**config.mk**
```make
export PLATFORM = ihp-sg13g2
export DESIGN_NAME = code_sequencer_flat
export DESIGN_NICKNAME = d
export VERILOG_FILES = /design/src/rtl/code_seq_pkg.sv /design/src/rtl/code_sequencer_if.sv /design/src/rtl/key_debounce.sv /design/src/rtl/code_sequencer.sv /design/src/flat_wrapper.sv
export SDC_FILE = /design/constraint.sdc
export NUM_CORES = 1
export LEC_CHECK = 0
export ABC_AREA = 1
export BUFFER_PORTS_ARGS = -buffer_cell sg13g2_buf_2
export CAP_MARGIN = 20
export CORE_MARGIN = 22
export CORE_UTILIZATION = 55
export CTS_BUF_LIST = sg13g2_buf_16
export DETAILED_ROUTE_END_ITERATION = 12
export PLACE_DENSITY = 0.75
export SYNTH_ARGS = -nofsm -noshare
export SYNTH_HDL_FRONTEND = slang
export SYNTH_HIERARCHICAL = 1
export SYNTH_SLANG_ARGS = --single-unit
```
**constraint.sdc**
```tcl
create_clock -name CLOCK_50 -period 2 [get_ports CLOCK_50]
set_clock_uncertainty 0.05 [all_clocks]
set_input_delay 0.1 -clock CLOCK_50 [delete_from_list [all_inputs] [get_ports CLOCK_50]]
set_output_delay 0.1 -clock CLOCK_50 [all_outputs]
set_load 0.05 [all_outputs]
```
**src/rtl/code_seq_pkg.sv**
```systemverilog
// ---------------------------------------------------------------------------
// code_seq_pkg
// Shared types and constants for the code sequencer:
//   seq_state_t - sequencer FSM states
//   CODE_W/CODE_MAX - width and top value of the 3-bit code
//   TICK_W - auto-step prescaler width
// Helper functions give the modulo-8 advance and the wrap condition.
// ---------------------------------------------------------------------------
package code_seq_pkg;

    localparam int              CODE_W   = 3;
    localparam logic [CODE_W-1:0] CODE_MAX = 3'd7;
    localparam int              TICK_W   = 26;

    typedef enum logic [1:0] {
        S_MANUAL = 2'd0,
        S_AUTO   = 2'd1,
        S_PAUSE  = 2'd2
    } seq_state_t;

    // Modulo-8 step; natural 3-bit overflow gives 7->0 and 0->7.
    function automatic logic [CODE_W-1:0] next_code(input logic [CODE_W-1:0] code,
                                                     input logic              down);
        return down ? code - 3'd1 : code + 3'd1;
    endfunction

    // True when the advance about to happen crosses the wrap boundary.
    function automatic logic is_wrap(input logic [CODE_W-1:0] code, input logic down);
        return down ? (code == '0) : (code == CODE_MAX);
    endfunction

endpackage

```
**src/rtl/code_sequencer_if.sv**
```systemverilog
// ---------------------------------------------------------------------------
// code_sequencer_if
// Board-side signal bundle of the code sequencer.
//   KEY_STEP  - push button, active-low, asynchronous
//   SW_MODE   - 0 manual, 1 auto, asynchronous
//   SW_DIR    - 0 up, 1 down, asynchronous
//   C         - 3-bit code to the seven-segment decoder
//   LEDR_RUN  - high while auto-stepping
//   WRAP      - one-cycle wrap pulse (only with CODE_SEQ_WRAP_PULSE_EN)
// Modports: master drives the board inputs, slave is the sequencer.
// ---------------------------------------------------------------------------
interface code_sequencer_if;
    import code_seq_pkg::*;

    logic              KEY_STEP;
    logic              SW_MODE;
    logic              SW_DIR;
    logic [CODE_W-1:0] C;
    logic              LEDR_RUN;

`ifdef CODE_SEQ_WRAP_PULSE_EN
    logic              WRAP;

    modport master (output KEY_STEP, SW_MODE, SW_DIR, input  C, LEDR_RUN, WRAP);
    modport slave  (input  KEY_STEP, SW_MODE, SW_DIR, output C, LEDR_RUN, WRAP);
`else
    modport master (output KEY_STEP, SW_MODE, SW_DIR, input  C, LEDR_RUN);
    modport slave  (input  KEY_STEP, SW_MODE, SW_DIR, output C, LEDR_RUN);
`endif

endinterface

```
**src/rtl/key_debounce.sv**
```systemverilog
// ---------------------------------------------------------------------------
// key_debounce
// Synchronizes an asynchronous active-low push button, debounces it and
// emits a one-cycle pulse on each accepted press (1->0 of the debounced level).
// Ports:
//   clk, rst_n   - clock, asynchronous active-low reset
//   key_n_async  - raw button level
//   key_db       - debounced level (reset 1 = released)
//   step_p       - registered one-cycle press pulse
// Parameter DEB_CYCLES (>= 2): consecutive differing samples needed to accept
// a level change.
// ---------------------------------------------------------------------------
module key_debounce #(
    parameter int DEB_CYCLES = 1_000_000
) (
    input  logic clk,
    input  logic rst_n,
    input  logic key_n_async,
    output logic key_db,
    output logic step_p
);

    localparam int CNT_W = $clog2(DEB_CYCLES);

    logic             sync1_q, sync1_d;
    logic             sync2_q, sync2_d;
    logic [CNT_W-1:0] cnt_q, cnt_d;
    logic             key_db_q, key_db_d;
    logic             key_db_dly_q, key_db_dly_d;
    logic             step_p_q, step_p_d;

    always_comb begin
        // NOTE: every output of a combinational block gets a default first so
        // no path leaves it unassigned, which would infer a latch.
        sync1_d      = key_n_async;
        sync2_d      = sync1_q;
        cnt_d        = '0;
        key_db_d     = key_db_q;
        key_db_dly_d = key_db_q;

        if (sync2_q != key_db_q) begin
            if (cnt_q == CNT_W'(DEB_CYCLES - 1)) begin
                key_db_d = sync2_q;
            end else begin
                cnt_d = cnt_q + 1'b1;
            end
        end

        // Press is the fall of the debounced level; release gives nothing.
        step_p_d = key_db_dly_q & ~key_db_q;
    end

    always_ff @(posedge clk or negedge rst_n) begin
        if (!rst_n) begin
            // NOTE: sequential state uses non-blocking assignments so every
            // flop samples pre-edge values regardless of statement order.
            sync1_q      <= 1'b1;
            sync2_q      <= 1'b1;
            cnt_q        <= '0;
            key_db_q     <= 1'b1;
            key_db_dly_q <= 1'b1;
            step_p_q     <= 1'b0;
        end else begin
            sync1_q      <= sync1_d;
            sync2_q      <= sync2_d;
            cnt_q        <= cnt_d;
            key_db_q     <= key_db_d;
            key_db_dly_q <= key_db_dly_d;
            step_p_q     <= step_p_d;
        end
    end

    assign key_db = key_db_q;
    assign step_p = step_p_q;

endmodule

```
**src/rtl/code_sequencer.sv**
```systemverilog
// ---------------------------------------------------------------------------
// code_sequencer
// Generates the 3-bit code for the seven-segment decoder. The code steps on a
// debounced button press (manual) or on a prescaled tick (auto), up or down
// modulo 8. A press in auto toggles pause; the mode switch always wins.
// Ports:
//   CLOCK_50 - clock
//   RESET_N  - asynchronous active-low reset
//   bus      - code_sequencer_if.slave (KEY_STEP, SW_MODE, SW_DIR in;
//              C, LEDR_RUN [, WRAP] out, all outputs registered)
// Parameters: TICK_DIV (>= 2) clocks per auto step, DEB_CYCLES (>= 2).
// Optional: define CODE_SEQ_WRAP_PULSE_EN to drive bus.WRAP, a one-cycle
// pulse coincident with C showing a wrapped value (7->0 up, 0->7 down).
// ---------------------------------------------------------------------------
module code_sequencer
    import code_seq_pkg::*;
#(
    parameter int TICK_DIV   = 50_000_000,
    parameter int DEB_CYCLES = 1_000_000
) (
    input  logic             CLOCK_50,
    input  logic             RESET_N,
    code_sequencer_if.slave  bus
);

    logic              mode_s1_q, mode_s1_d, mode_s2_q, mode_s2_d;
    logic              dir_s1_q,  dir_s1_d,  dir_s2_q,  dir_s2_d;
    seq_state_t        state_q, state_d;
    logic [CODE_W-1:0] code_q, code_d;
    logic              ledr_run_q, ledr_run_d;
    logic [TICK_W-1:0] tick_cnt_q, tick_cnt_d;
    logic              tick;
    logic              advance;
    logic              step_p;
    logic              key_db_unused; // the press pulse carries all we need

    key_debounce #(
        .DEB_CYCLES (DEB_CYCLES)
    ) u_key_debounce (
        .clk         (CLOCK_50),
        .rst_n       (RESET_N),
        .key_n_async (bus.KEY_STEP),
        .key_db      (key_db_unused),
        .step_p      (step_p)
    );

    always_comb begin
        mode_s1_d  = bus.SW_MODE;
        mode_s2_d  = mode_s1_q;
        dir_s1_d   = bus.SW_DIR;
        dir_s2_d   = dir_s1_q;
        state_d    = state_q;
        code_d     = code_q;
        advance    = 1'b0;
        tick_cnt_d = '0;
        tick       = (state_q == S_AUTO) && (tick_cnt_q == TICK_W'(TICK_DIV - 1));

        // A mode change pre-empts everything else in the same cycle.
        unique case (state_q)
            S_MANUAL: begin
                if (mode_s2_q)   state_d = S_AUTO;
                else if (step_p) advance = 1'b1;
            end
            S_AUTO: begin
                if (!mode_s2_q) begin
                    state_d = S_MANUAL;
                end else begin
                    advance = tick;
                    if (step_p) state_d = S_PAUSE;
                end
            end
            S_PAUSE: begin
                if (!mode_s2_q)  state_d = S_MANUAL;
                else if (step_p) state_d = S_AUTO;
            end
            default: state_d = S_MANUAL;
        endcase

        if (advance) code_d = next_code(code_q, dir_s2_q);

        // Count only while staying in auto, so every entry restarts a full interval.
        if (state_q == S_AUTO && state_d == S_AUTO)
            tick_cnt_d = tick ? '0 : tick_cnt_q + 1'b1;

        ledr_run_d = (state_d == S_AUTO);
    end

    always_ff @(posedge CLOCK_50 or negedge RESET_N) begin
        if (!RESET_N) begin
            mode_s1_q  <= 1'b0;
            mode_s2_q  <= 1'b0;
            dir_s1_q   <= 1'b0;
            dir_s2_q   <= 1'b0;
            state_q    <= S_MANUAL;
            code_q     <= '0;
            ledr_run_q <= 1'b0;
            tick_cnt_q <= '0;
        end else begin
            mode_s1_q  <= mode_s1_d;
            mode_s2_q  <= mode_s2_d;
            dir_s1_q   <= dir_s1_d;
            dir_s2_q   <= dir_s2_d;
            state_q    <= state_d;
            code_q     <= code_d;
            ledr_run_q <= ledr_run_d;
            tick_cnt_q <= tick_cnt_d;
        end
    end

    assign bus.C        = code_q;
    assign bus.LEDR_RUN = ledr_run_q;

`ifdef CODE_SEQ_WRAP_PULSE_EN
    logic wrap_q, wrap_d;

    always_comb begin
        wrap_d = advance && is_wrap(code_q, dir_s2_q);
    end

    always_ff @(posedge CLOCK_50 or negedge RESET_N) begin
        if (!RESET_N) wrap_q <= 1'b0;
        else          wrap_q <= wrap_d;
    end

    assign bus.WRAP = wrap_q;
`endif

endmodule

```
**src/flat_wrapper.sv**
```systemverilog
// flat-port wrapper written by rule: the top's interface ports become plain ports
module code_sequencer_flat import code_seq_pkg::*;
#(
    parameter int TICK_DIV   = 50_000_000,
    parameter int DEB_CYCLES = 1_000_000
)
  (CLOCK_50, RESET_N, bus_KEY_STEP, bus_SW_MODE, bus_SW_DIR, bus_C, bus_LEDR_RUN);
  code_sequencer_if bus_i ();
  input  logic CLOCK_50;
  input  logic RESET_N;
  input wire logic [$bits(bus_i.KEY_STEP)-1:0] bus_KEY_STEP;
  input wire logic [$bits(bus_i.SW_MODE)-1:0] bus_SW_MODE;
  input wire logic [$bits(bus_i.SW_DIR)-1:0] bus_SW_DIR;
  output wire logic [$bits(bus_i.C)-1:0] bus_C;
  output wire logic [$bits(bus_i.LEDR_RUN)-1:0] bus_LEDR_RUN;
  assign bus_i.KEY_STEP = bus_KEY_STEP;
  assign bus_i.SW_MODE = bus_SW_MODE;
  assign bus_i.SW_DIR = bus_SW_DIR;
  assign bus_C = bus_i.C;
  assign bus_LEDR_RUN = bus_i.LEDR_RUN;
  code_sequencer #(.TICK_DIV(TICK_DIV), .DEB_CYCLES(DEB_CYCLES)) u_core (.CLOCK_50(CLOCK_50), .RESET_N(RESET_N), .bus(bus_i));
endmodule
```
# == After elaboration in Yosys (flattened, before gate mapping) ==
# Cells that the tools add are included.
# Widths: inputs -> output; s select.
# totals
out_inout_bits,4
inputBits,5
regBits,61
# classes
add_sub_neg,4
reduce_logical,4
n_eq_ne,6
mux,15
bitwise,2
# op_table
operator,count
$mux 26,2
$mux 20,2
$add 26x1->26 const B,1
$eq 26x26->1 const B,1
$add 20x1->20 const B,1
$eq 20x20->1 const B,1
$mux 2,5
$pmux 2 s3,1
$eq 2x1->1 const B,2
$add 3x1->3 const B,1
$mux 1,3
$mux 3,1
$sub 3x1->3 const B,1
$eq 2x2->1 const B,1
$logic_and 1x1->1,2
$logic_not 2->1,1
$pmux 1 s2,1
$reduce_and 2->1,1
$and 1x1->1,1
$ne 1x1->1,1
$not 1->1,1

# == Logic depth before layout (Yosys ltp) ==
# Gate-level depths: netlist of run 1.
# depth
word_depth,6
ltp_mapped,11
mapped_depth_nobuf,11

# == Cells and area by module ==
# Netlist of run 1, hierarchy kept.
# modules_own_cells
module,instances,seq_area_each_um2,area_each_um2,cells_per_inst
code_sequencer,1,1714.6,2845.0,169
key_debounce,1,1224.7,1988.6,117

# == Worst setup path after synthesis of run 1 ==
# No wires, ideal clock.
# synth_path
kind,register -> register
from,register u_core.tick_cnt_q[0]
to,register u_core.tick_cnt_q[25]
path_stages_with_launch,12
arrival_ns,1.504
path_slack_ns,0.326
synth_period_minus_slack_ns,1.674
cell_sequence,dfrbpq_1 nand2_2 nor3_2 nand4_1 nor3_2 nand3_1 nor3_2 nand3_1 nor3_2 nand2_2 nand2_1 nor2b_2
# synth_between
elab_chain_len,4
# synth_lines
element,line,text
from (decl),code_sequencer.sv:31,"logic [TICK_W-1:0] tick_cnt_q, tick_cnt_d;"
from (signal assigned),code_sequencer.sv:106,tick_cnt_q <= tick_cnt_d;
"parallel branches: the longest is 2 deep, another holds $add 26x1->26",--,
$mux 26 *,code_sequencer.sv:83,tick_cnt_d = tick ? '0 : tick_cnt_q + 1'b1;
$mux 26 *,code_sequencer.sv:82,if (state_q == S_AUTO && state_d == S_AUTO)
via u_core.tick_cnt_d[25],code_sequencer.sv:31,
# Mark *: on every way through the listed nets, which the timed path passes.
# A chain may end at the register's enable or synchronous reset.

# == Worst setup path after layout of run 1 ==
# Same ends and word-level chain as after synthesis.

==> metrics.md, run 1 <==
| Metric | Value |
|---|---|
| Status | complete, but fails checks |
| Failing checks | fanout limit |
| Worst-path cell chain | nand2_2 -> nor3_2 -> nand4_1 -> nor3_2 -> nand3_1 -> nor3_2 -> nand3_1 -> buf_4 -> nor3_2 -> nand2_2 -> nand2_1 -> nor2b_2 |
| CP startpoint kind | register |
| Setup Crit Path Kind | reg -> reg |
| Sw Ratio | 14.0% |
| Post-synth top flop | dfrbpq_1 |
| Metal3 WL | 2970 um |
| Combinational fraction of design power | 1.5% |
| Yosys reg bits | 60 |
| Ys Warns | 5 |
| # DRC | 0 |
| Seq. cell area | 2940 sq um |
| Top Layer Used | Metal4 |
| Slew Limit Fails | 0 |
| Metal4 wire length | 251 um |
| Top cells by count, synth | dfrbpq_1 (60), nor2_1 (53), inv_1 (45) |
| Final hold vios | 0 |
| Initial Util | 56.9% |
| Worst-Skew Late Latency | 0.22 ns |
| Syn Area/Cell | 16.9 sq um |
| Max-slew headroom | 90.3% |
| P_sw | 0.467 mW |
| Seq/Total Area, Yosys | 60.8% |
| Area Growth Syn to Fin | 21.5% |
| Total power draw | 3.35 mW |
| Total GRT Usage | 5.37% |
| IO buf count | 8 |
| Least-Margin Pin Slew | 0.244 ns |
| Clk sink count | 60 |
| Synth top area share | 60.8% |
| Top cells by area, synth | dfrbpq_1 (61%), nor2_1 (8.0%), nor3_1 (7.1%), inv_1 (5.1%), nand2_1 (3.3%) |
| Post-Route Utilization | 69.1% |
| WP data required | 2.04 ns |
| Initial drt markers | 129 |
| Post-DP HPWL | 4560 um |
| Drt total wl | 6810 um |
| Total grt overflow | 0 |
| Synth unique cells | 25 |
| Smallest setup slack after layout | 0.144 ns |
| CORE AREA | 8490 sq um |
| H-tree Lvls | 4 |
| CTS tree | built |
| First drt pass iteration count | 4 |
| Seq pwr share | 49.0% |
| Multi-input gate area | 1620 sq um |
| Die area | 19,000 sq um |
| WL per Instance | 20.4 um |
| Hold crit path type | in -> async |
| Pins over their fanout limit | 1 |
| Placer Congestion | 0.489 |
| Min Tclk post-route | 1.86 ns |
| Number of tapcells | 0 |
| Wire length on Metal2 | 3590 um |
| CP max stage delay | 0.21 ns |
| Setup Viol. Count Final | 0 |
| ANT nets after route | 0 |
| Number of global-route vias before repair | 1,966 |
| Syn Inst Count | 286 |
| Clock share of power | 49.5% |
| Yosys top cell by area | dfrbpq_1 |
| Fin Hold WS | 0.0697 ns |
| Largest net degree at the start of global routing | 17 |
| First-pass GRT wire length | 11,300 um |
| LEAKAGE | 213 nW |
| CTS Buffer Depth | 2 |
| Nets@finish | 337 |
| Placed Instances | 304 |
| CTS resizes | 0 |
| Max Clk Rate | 539 MHz |
| Via count | 2,030 |
| CP max-delay cell | nand4_1 |
| I/O pin count | 9 |
| Mapped Nets | 291 |
| Cell with the most instances on the worst path | nor3_2 |
| PD cells | 570 nW/um^2 |
| Die Y | 138 um |
| CP endpoint kind | register |
| Vias/cell | 6.08 |
| Pint | 2.88 mW |
| Crit share post-route | 92.8% |
| Netlist Area Pre-Place | 4830 sq um |
| Die W | 138 um |
| Max cap viols | 0 |
| Filler Cell Count | 345 |
| Clock root buffer master | buf_16 |
| CP Max Fanout | 4 |
| Ratio of cells with drive above 1 in the final layout | 12.6% |
| Max VDD drop | 4.53 mV |
| Inserted Clock Buffers | 17 |
| DP Worst Slack | 0.0479 ns |
| FP Rows | 24 |
| N_diodes | 0 |
| Most instantiated library cell after synthesis | dfrbpq_1 |
| Worst EP arrival | 1.89 ns |
| Initial antenna violation count | 0 |
| Clock Pin Slew Worst Setup and Hold Paths | 0.02 ns |
| Post-Layout Cell Count | 334 |
[critical path, delay by kind of cell (launching register included)]
family | cells | cell delay [ns]
buffers and inverters | 1 | 0.11
flip-flops | 1 | 0.20
AND/OR/NAND/NOR | 11 | 1.36
[registers in the layout, indices dropped and copies added (netlist names)]
register	count
u_core/bus.C	3
u_core/bus.LEDR_RUN	1
u_core/dir_s1_q	1
u_core/dir_s2_q	1
u_core/mode_s1_q	1
u_core/mode_s2_q	1
u_core/state_q	1
u_core/tick_cnt_q	26
u_core/u_key_debounce/cnt_q	20
u_core/u_key_debounce/key_db	1
u_core/u_key_debounce/key_db_dly_q	1
u_core/u_key_debounce/step_p	1
u_core/u_key_debounce/sync1_q	1
u_core/u_key_debounce/sync2_q	1
[through the flow]
stage | area [sq um] | setup TNS, ns
after CTS | 5840 | 0
after global placement | 4980 | 0
after detailed placement | 4980 | 0
final | 5870 | 0
after floorplan | 4830 | 0
after global routing | 5870 | -0.00526
[final cells by class]
cell class / count / share of cell area, %
flip-flops and latches: 60 / 50.1
repair buffers: 29 / 4.42
clock buffers: 17 / 13.1
multi-input cells: 178 / 27.5
inverters: 46 / 4.48
clock inverters: 4 / 0.371
[logic make-up after synthesis]
| logic type | count (synthesis) | share of synthesized area, % |
|---|---|---|
| and+or+nand+nor | 159 | 29.0 |
| AOI/OAI and AO/OA | 13 | 2.52 |
| muxes | 2 | 0.751 |
| DFF | 60 | 60.8 |
| xor gates and xnor gates | 4 | 1.20 |
| buffers and inverters | 48 | 5.74 |
[per-layer routing]
metal,GRT usage (%),vias up
Metal1,-,1062
Metal2,14.1,917
Metal3,8.14,51
Metal4,0,0
Metal5,0,-
[power groups by stage]
stage / combinational [mW] / sequential [mW] / clock, mW
3_3_place_gp: 0.0441 / 1.65 / 0
2_1_floorplan: 0.0164 / 1.65 / 0
4_1_cts: 0.0492 / 1.64 / 1.67
3_5_place_dp: 0.0453 / 1.65 / 0
6_report: 0.0490 / 1.64 / 1.66
5_1_grt: 0.0547 / 1.64 / 1.72
[placed cells by master (no fill, tap or decap), types with 3 or more instances in the layout]
cell type / instances
nand2b_1: 3
o21ai_1: 6
dfrbpq_1: 60
nand2_1: 22
buf_1: 17
nand4_1: 3
a21oi_1: 6
nor3_2: 8
and2_1: 3
nor3_1: 38
nor2b_1: 6
nor2_1: 53
buf_2: 8
buf_16: 17
dlygate4sd3_1: 3
nand2_2: 3
inv_1: 49
nand3_1: 11
nor4_1: 3
[worst paths after layout]
path	from	depth (start not counted)	endpoint	slack (ns)
worst max register to register	u_core/tick_cnt_q[0]	12	u_core/tick_cnt_q[25]	0.14
worst min register to register	u_core/dir_s1_q	0	u_core/dir_s2_q	0.14
max in group asynchronous	RESET_N	3	u_core/tick_cnt_q[3]	1.28
worst min-delay path	RESET_N	1	u_core/bus.C[2]	0.07
min in group CLOCK_50	u_core/dir_s1_q	0	u_core/dir_s2_q	0.14
worst max-delay path	u_core/tick_cnt_q[0]	12	u_core/tick_cnt_q[25]	0.14
[repair_timing]
item	in CTS	in global routing
endpoints found under the setup margin	1	8
setup buffers	1	5
endpoints found under the hold margin	3	0
hold buffers	3	0
pin swaps	1	6
Power figures use the tool's default switching activity.
==> inputs of run 2 (changes only) <==
--- a/config.mk
+++ b/config.mk
@@ -12,7 +12,7 @@
 export CORE_UTILIZATION = 55
 export CTS_BUF_LIST = sg13g2_buf_16
 export DETAILED_ROUTE_END_ITERATION = 12
-export PLACE_DENSITY = 0.75
+export PLACE_DENSITY_LB_ADDON = 0.1
 export SYNTH_ARGS = -nofsm -noshare
 export SYNTH_HDL_FRONTEND = slang
 export SYNTH_HIERARCHICAL = 1
==> run 2 against run 1 <==
  * Flip-flop and latch count stayed put
  * Critical endpoint is now u_core/u_key_debounce/cnt_q[19]
  * Critical path type unchanged
  * Combinational power hardly changed
  * Register-to-register slack hardly changed
  * Total power hardly changed
  * The flow still finishes with violations (fanout limit)
  * Final cell count is 1.5% higher
  * Utilization is 0.45 points higher
  * First-iteration DRC count is 5.4% higher
==> metrics.md, run 2 (synthesized netlist as in run 1, its figures left out) <==
| Metric | Value |
|---|---|
| DP Worst Slack | 0.111 ns (+0.0635 ns) |
| CP Max Fanout | 5 (+1) |
| Clk sink count | 60 (unchanged) |
| First drt pass iteration count | 4 (unchanged) |
| R2R Setup Slk | 0.14 ns (about the same) |
| Crit share post-route | 93.1% (+0.34 points) |
| Filler Cell Count | 377 (+9.3%) |
| Worst-Skew Late Latency | 0.21 ns (about the same) |
| Clock Pin Slew Worst Setup and Hold Paths | 0.02 ns (about the same) |
| IO buf count | 8 (unchanged) |
| Pins over their fanout limit | 1 (unchanged) |
| Placed Instances | 306 (+0.66%) |
| Placer Congestion | 0.471 (-3.6%) |
| Initial Util | 56.9% (unchanged) |
| First-pass GRT wire length | 11,000 um (-3.1%) |
| Status | complete, but fails checks |
| Post-Route Utilization | 69.6% (+0.45 points) |
| Setup Crit Path Kind | reg -> reg |
| Max cap viols | 0 (unchanged) |
| Initial antenna violation count | 0 (unchanged) |
| Setup Viol. Count Final | 0 (unchanged) |
| Most common cell after layout, fill and taps aside | dfrbpq_1 |
| Area Growth Syn to Fin | 22.3% |
| Die W | 138 um (unchanged) |
| Ratio of cells with drive above 1 in the final layout | 12.7% (+0.11 points) |
| Least-Margin Pin Slew | 0.240 ns (-0.00349 ns) |
| Slew Limit Fails | 0 (unchanged) |
| H-tree Lvls | 4 (unchanged) |
| Clock root buffer master | buf_16 |
| Inserted Clock Buffers | 17 (unchanged) |
| CTS Buffer Depth | 2 (unchanged) |
| Largest net degree at the start of global routing | 17 (unchanged) |
| Hold crit path type | in -> async |
| FP Rows | 24 (unchanged) |
| Max reg flops | 26 (unchanged) |
| Seq pwr share | 49.0% (about the same) |
| Clock share of power | 49.5% (about the same) |
| Placement Cell Area | 4990 sq um (+0.29%) |
| Post-DP HPWL | 4410 um (-3.3%) |
| WP data required | 2.03 ns (about the same) |
| Nets@finish | 342 (+1.5%) |
| Initial drt markers | 136 (+5.4%) |
| Commonest cells after routing, fill and taps aside | dfrbpq_1 (60), nor2_1 (53), inv_1 (49) |
| P_sw | 0.466 mW (-0.21%) |
| Max VDD drop | 3.15 mV (-31%) |
| Number of global-route vias before repair | 1,968 (+0.10%) |
| CTS resizes | 0 (unchanged) |
| Total grt overflow | 0 (unchanged) |
| LEAKAGE | 205 nW (-4.0%) |
| Post-Layout Cell Count | 339 (+1.5%) |
| CTS tree | built |
| Most flops, register | u_core/tick_cnt_q |
| CP endpoint kind | register |
| Vias/cell | 5.61 (-7.6%) |
| WL per Instance | 18.9 um (-7.0%) |
| Failing checks | fanout limit |
| Max-slew headroom | 90.4% (+0.14 points) |
| Via count | 1,903 (-6.3%) |
| N_diodes | 0 (unchanged) |
| Min Tclk post-route | 1.86 ns (+0.00676 ns) |
| I/O pin count | 9 (unchanged) |
| Total GRT Usage | 5.18% (-0.19 points) |
| Number of tapcells | 0 (unchanged) |
| ANT nets after route | 0 (unchanged) |
| Worst reg-to-reg path cell count | 12 (unchanged) |
| # DRC | 0 (unchanged) |
| Max Clk Rate | 537 MHz (-0.36%) |
| Pint | 2.88 mW (about the same) |
| CP startpoint kind | register |
| Smallest setup slack after layout | 0.137 ns (-0.00676 ns) |
| PD cells | 566 nW/um^2 (-0.62%) |
| CORE AREA | 8490 sq um (unchanged) |
| Crit Reg-Reg Endpoint | u_core/u_key_debounce/cnt_q[19] |
| Sw Ratio | 13.9% (-0.032 points) |
| Die area | 19,000 sq um (unchanged) |
| Reg2Reg Launch Point | u_core/u_key_debounce/cnt_q[2] |
| Combinational fraction of design power | 1.5% (about the same) |
| Drt total wl | 6420 um (-5.6%) |
| Worst EP arrival | 1.89 ns (about the same) |
| Die Y | 138 um (unchanged) |
| Final instance area | 5910 sq um (+0.65%) |
| Final hold vios | 0 (unchanged) |
[run 2: cell count changes in the layout (fill, tap and decap cells not counted)]
cell   delta
buf_1     +4
buf_2     +1
[run 2: worst max-delay path by stage]
stage | depth (start not counted) | slack [ns] | end | startpoint
CTS | 11 | 0.1 | u_core/tick_cnt_q[21] | u_core/tick_cnt_q[0]
detailed placement | 11 | 0.11 | u_core/tick_cnt_q[21] | u_core/tick_cnt_q[0]
floorplan | 11 | 0.33 | u_core/tick_cnt_q[25] | u_core/tick_cnt_q[0]
global placement | 11 | 0.18 | u_core/u_key_debounce/cnt_q[18] | u_core/u_key_debounce/cnt_q[2]
global route | 12 | -0.05 | u_core/u_key_debounce/cnt_q[19] | u_core/u_key_debounce/cnt_q[2]
finish | 12 | 0.14 | u_core/u_key_debounce/cnt_q[19] | u_core/u_key_debounce/cnt_q[2]
[run 2: power groups by stage]
stage                     combinational [mW]  sequential [mW]  clock (mW)
final                                 0.0487             1.64        1.66
after global routing                  0.0550             1.64        1.73
after CTS                             0.0495             1.64        1.68
after detailed placement              0.0457             1.65           0
after global placement                0.0450             1.65           0
after floorplan                       0.0164             1.65           0
[run 2: timing repair]
| item | CTS | global route |
|---|---|---|
| hold endpoints to repair | 3 | 0 |
| setup buffers | 0 | 9 |
| setup endpoints to repair | 0 | 10 |
| hold buffers | 3 | 0 |
[run 2: through the flow]
step | setup TNS (ns) | hold slack (ns) | power (mW)
6_report | 0 | 0.0623 | 3.35
5_1_grt | -0.0714 | 0.0458 | 3.43
4_1_cts | 0 | 0.0475 | 3.37
3_5_place_dp | 0 | 0.137 | 1.70
3_3_place_gp | 0 | 0.135 | 1.70
2_1_floorplan | 0 | 0.0822 | 1.67
[run 2: critical path, cell delays in order (launching register included)]
cell and delay, ns:
dfrbpq_1 0.24, inv_8 0.04, nor3_2 0.14, nand4_1 0.13, buf_2 0.11, nor3_2 0.12, nand3_1 0.18, nor3_2 0.17
nand3_1 0.17, nor3_2 0.18, nand2_1 0.10, nand2_1 0.05, a21oi_1 0.06
[run 2: routing by layer]
metal / track usage (%) / up-vias / routed length (um)
Metal1: - / 1074 / -
Metal2: 13.7 / 813 / 3600
Metal3: 7.75 / 16 / 2740
Metal4: 0.0489 / 0 / 78
Metal5: 0 / - / 0
[run 2: area by class of cell]
class / instances / area (sq um) / share of cell area, %
Inverter: 46 / 263 / 4.45
Timing Repair Buffer: 34 / 298 / 5.04
Clock buffer: 17 / 771 / 13.0
Multi-Input combinational cell: 178 / 1620 / 27.4
Clock inverter: 4 / 21.8 / 0.368
Sequential cell: 60 / 2940 / 49.7
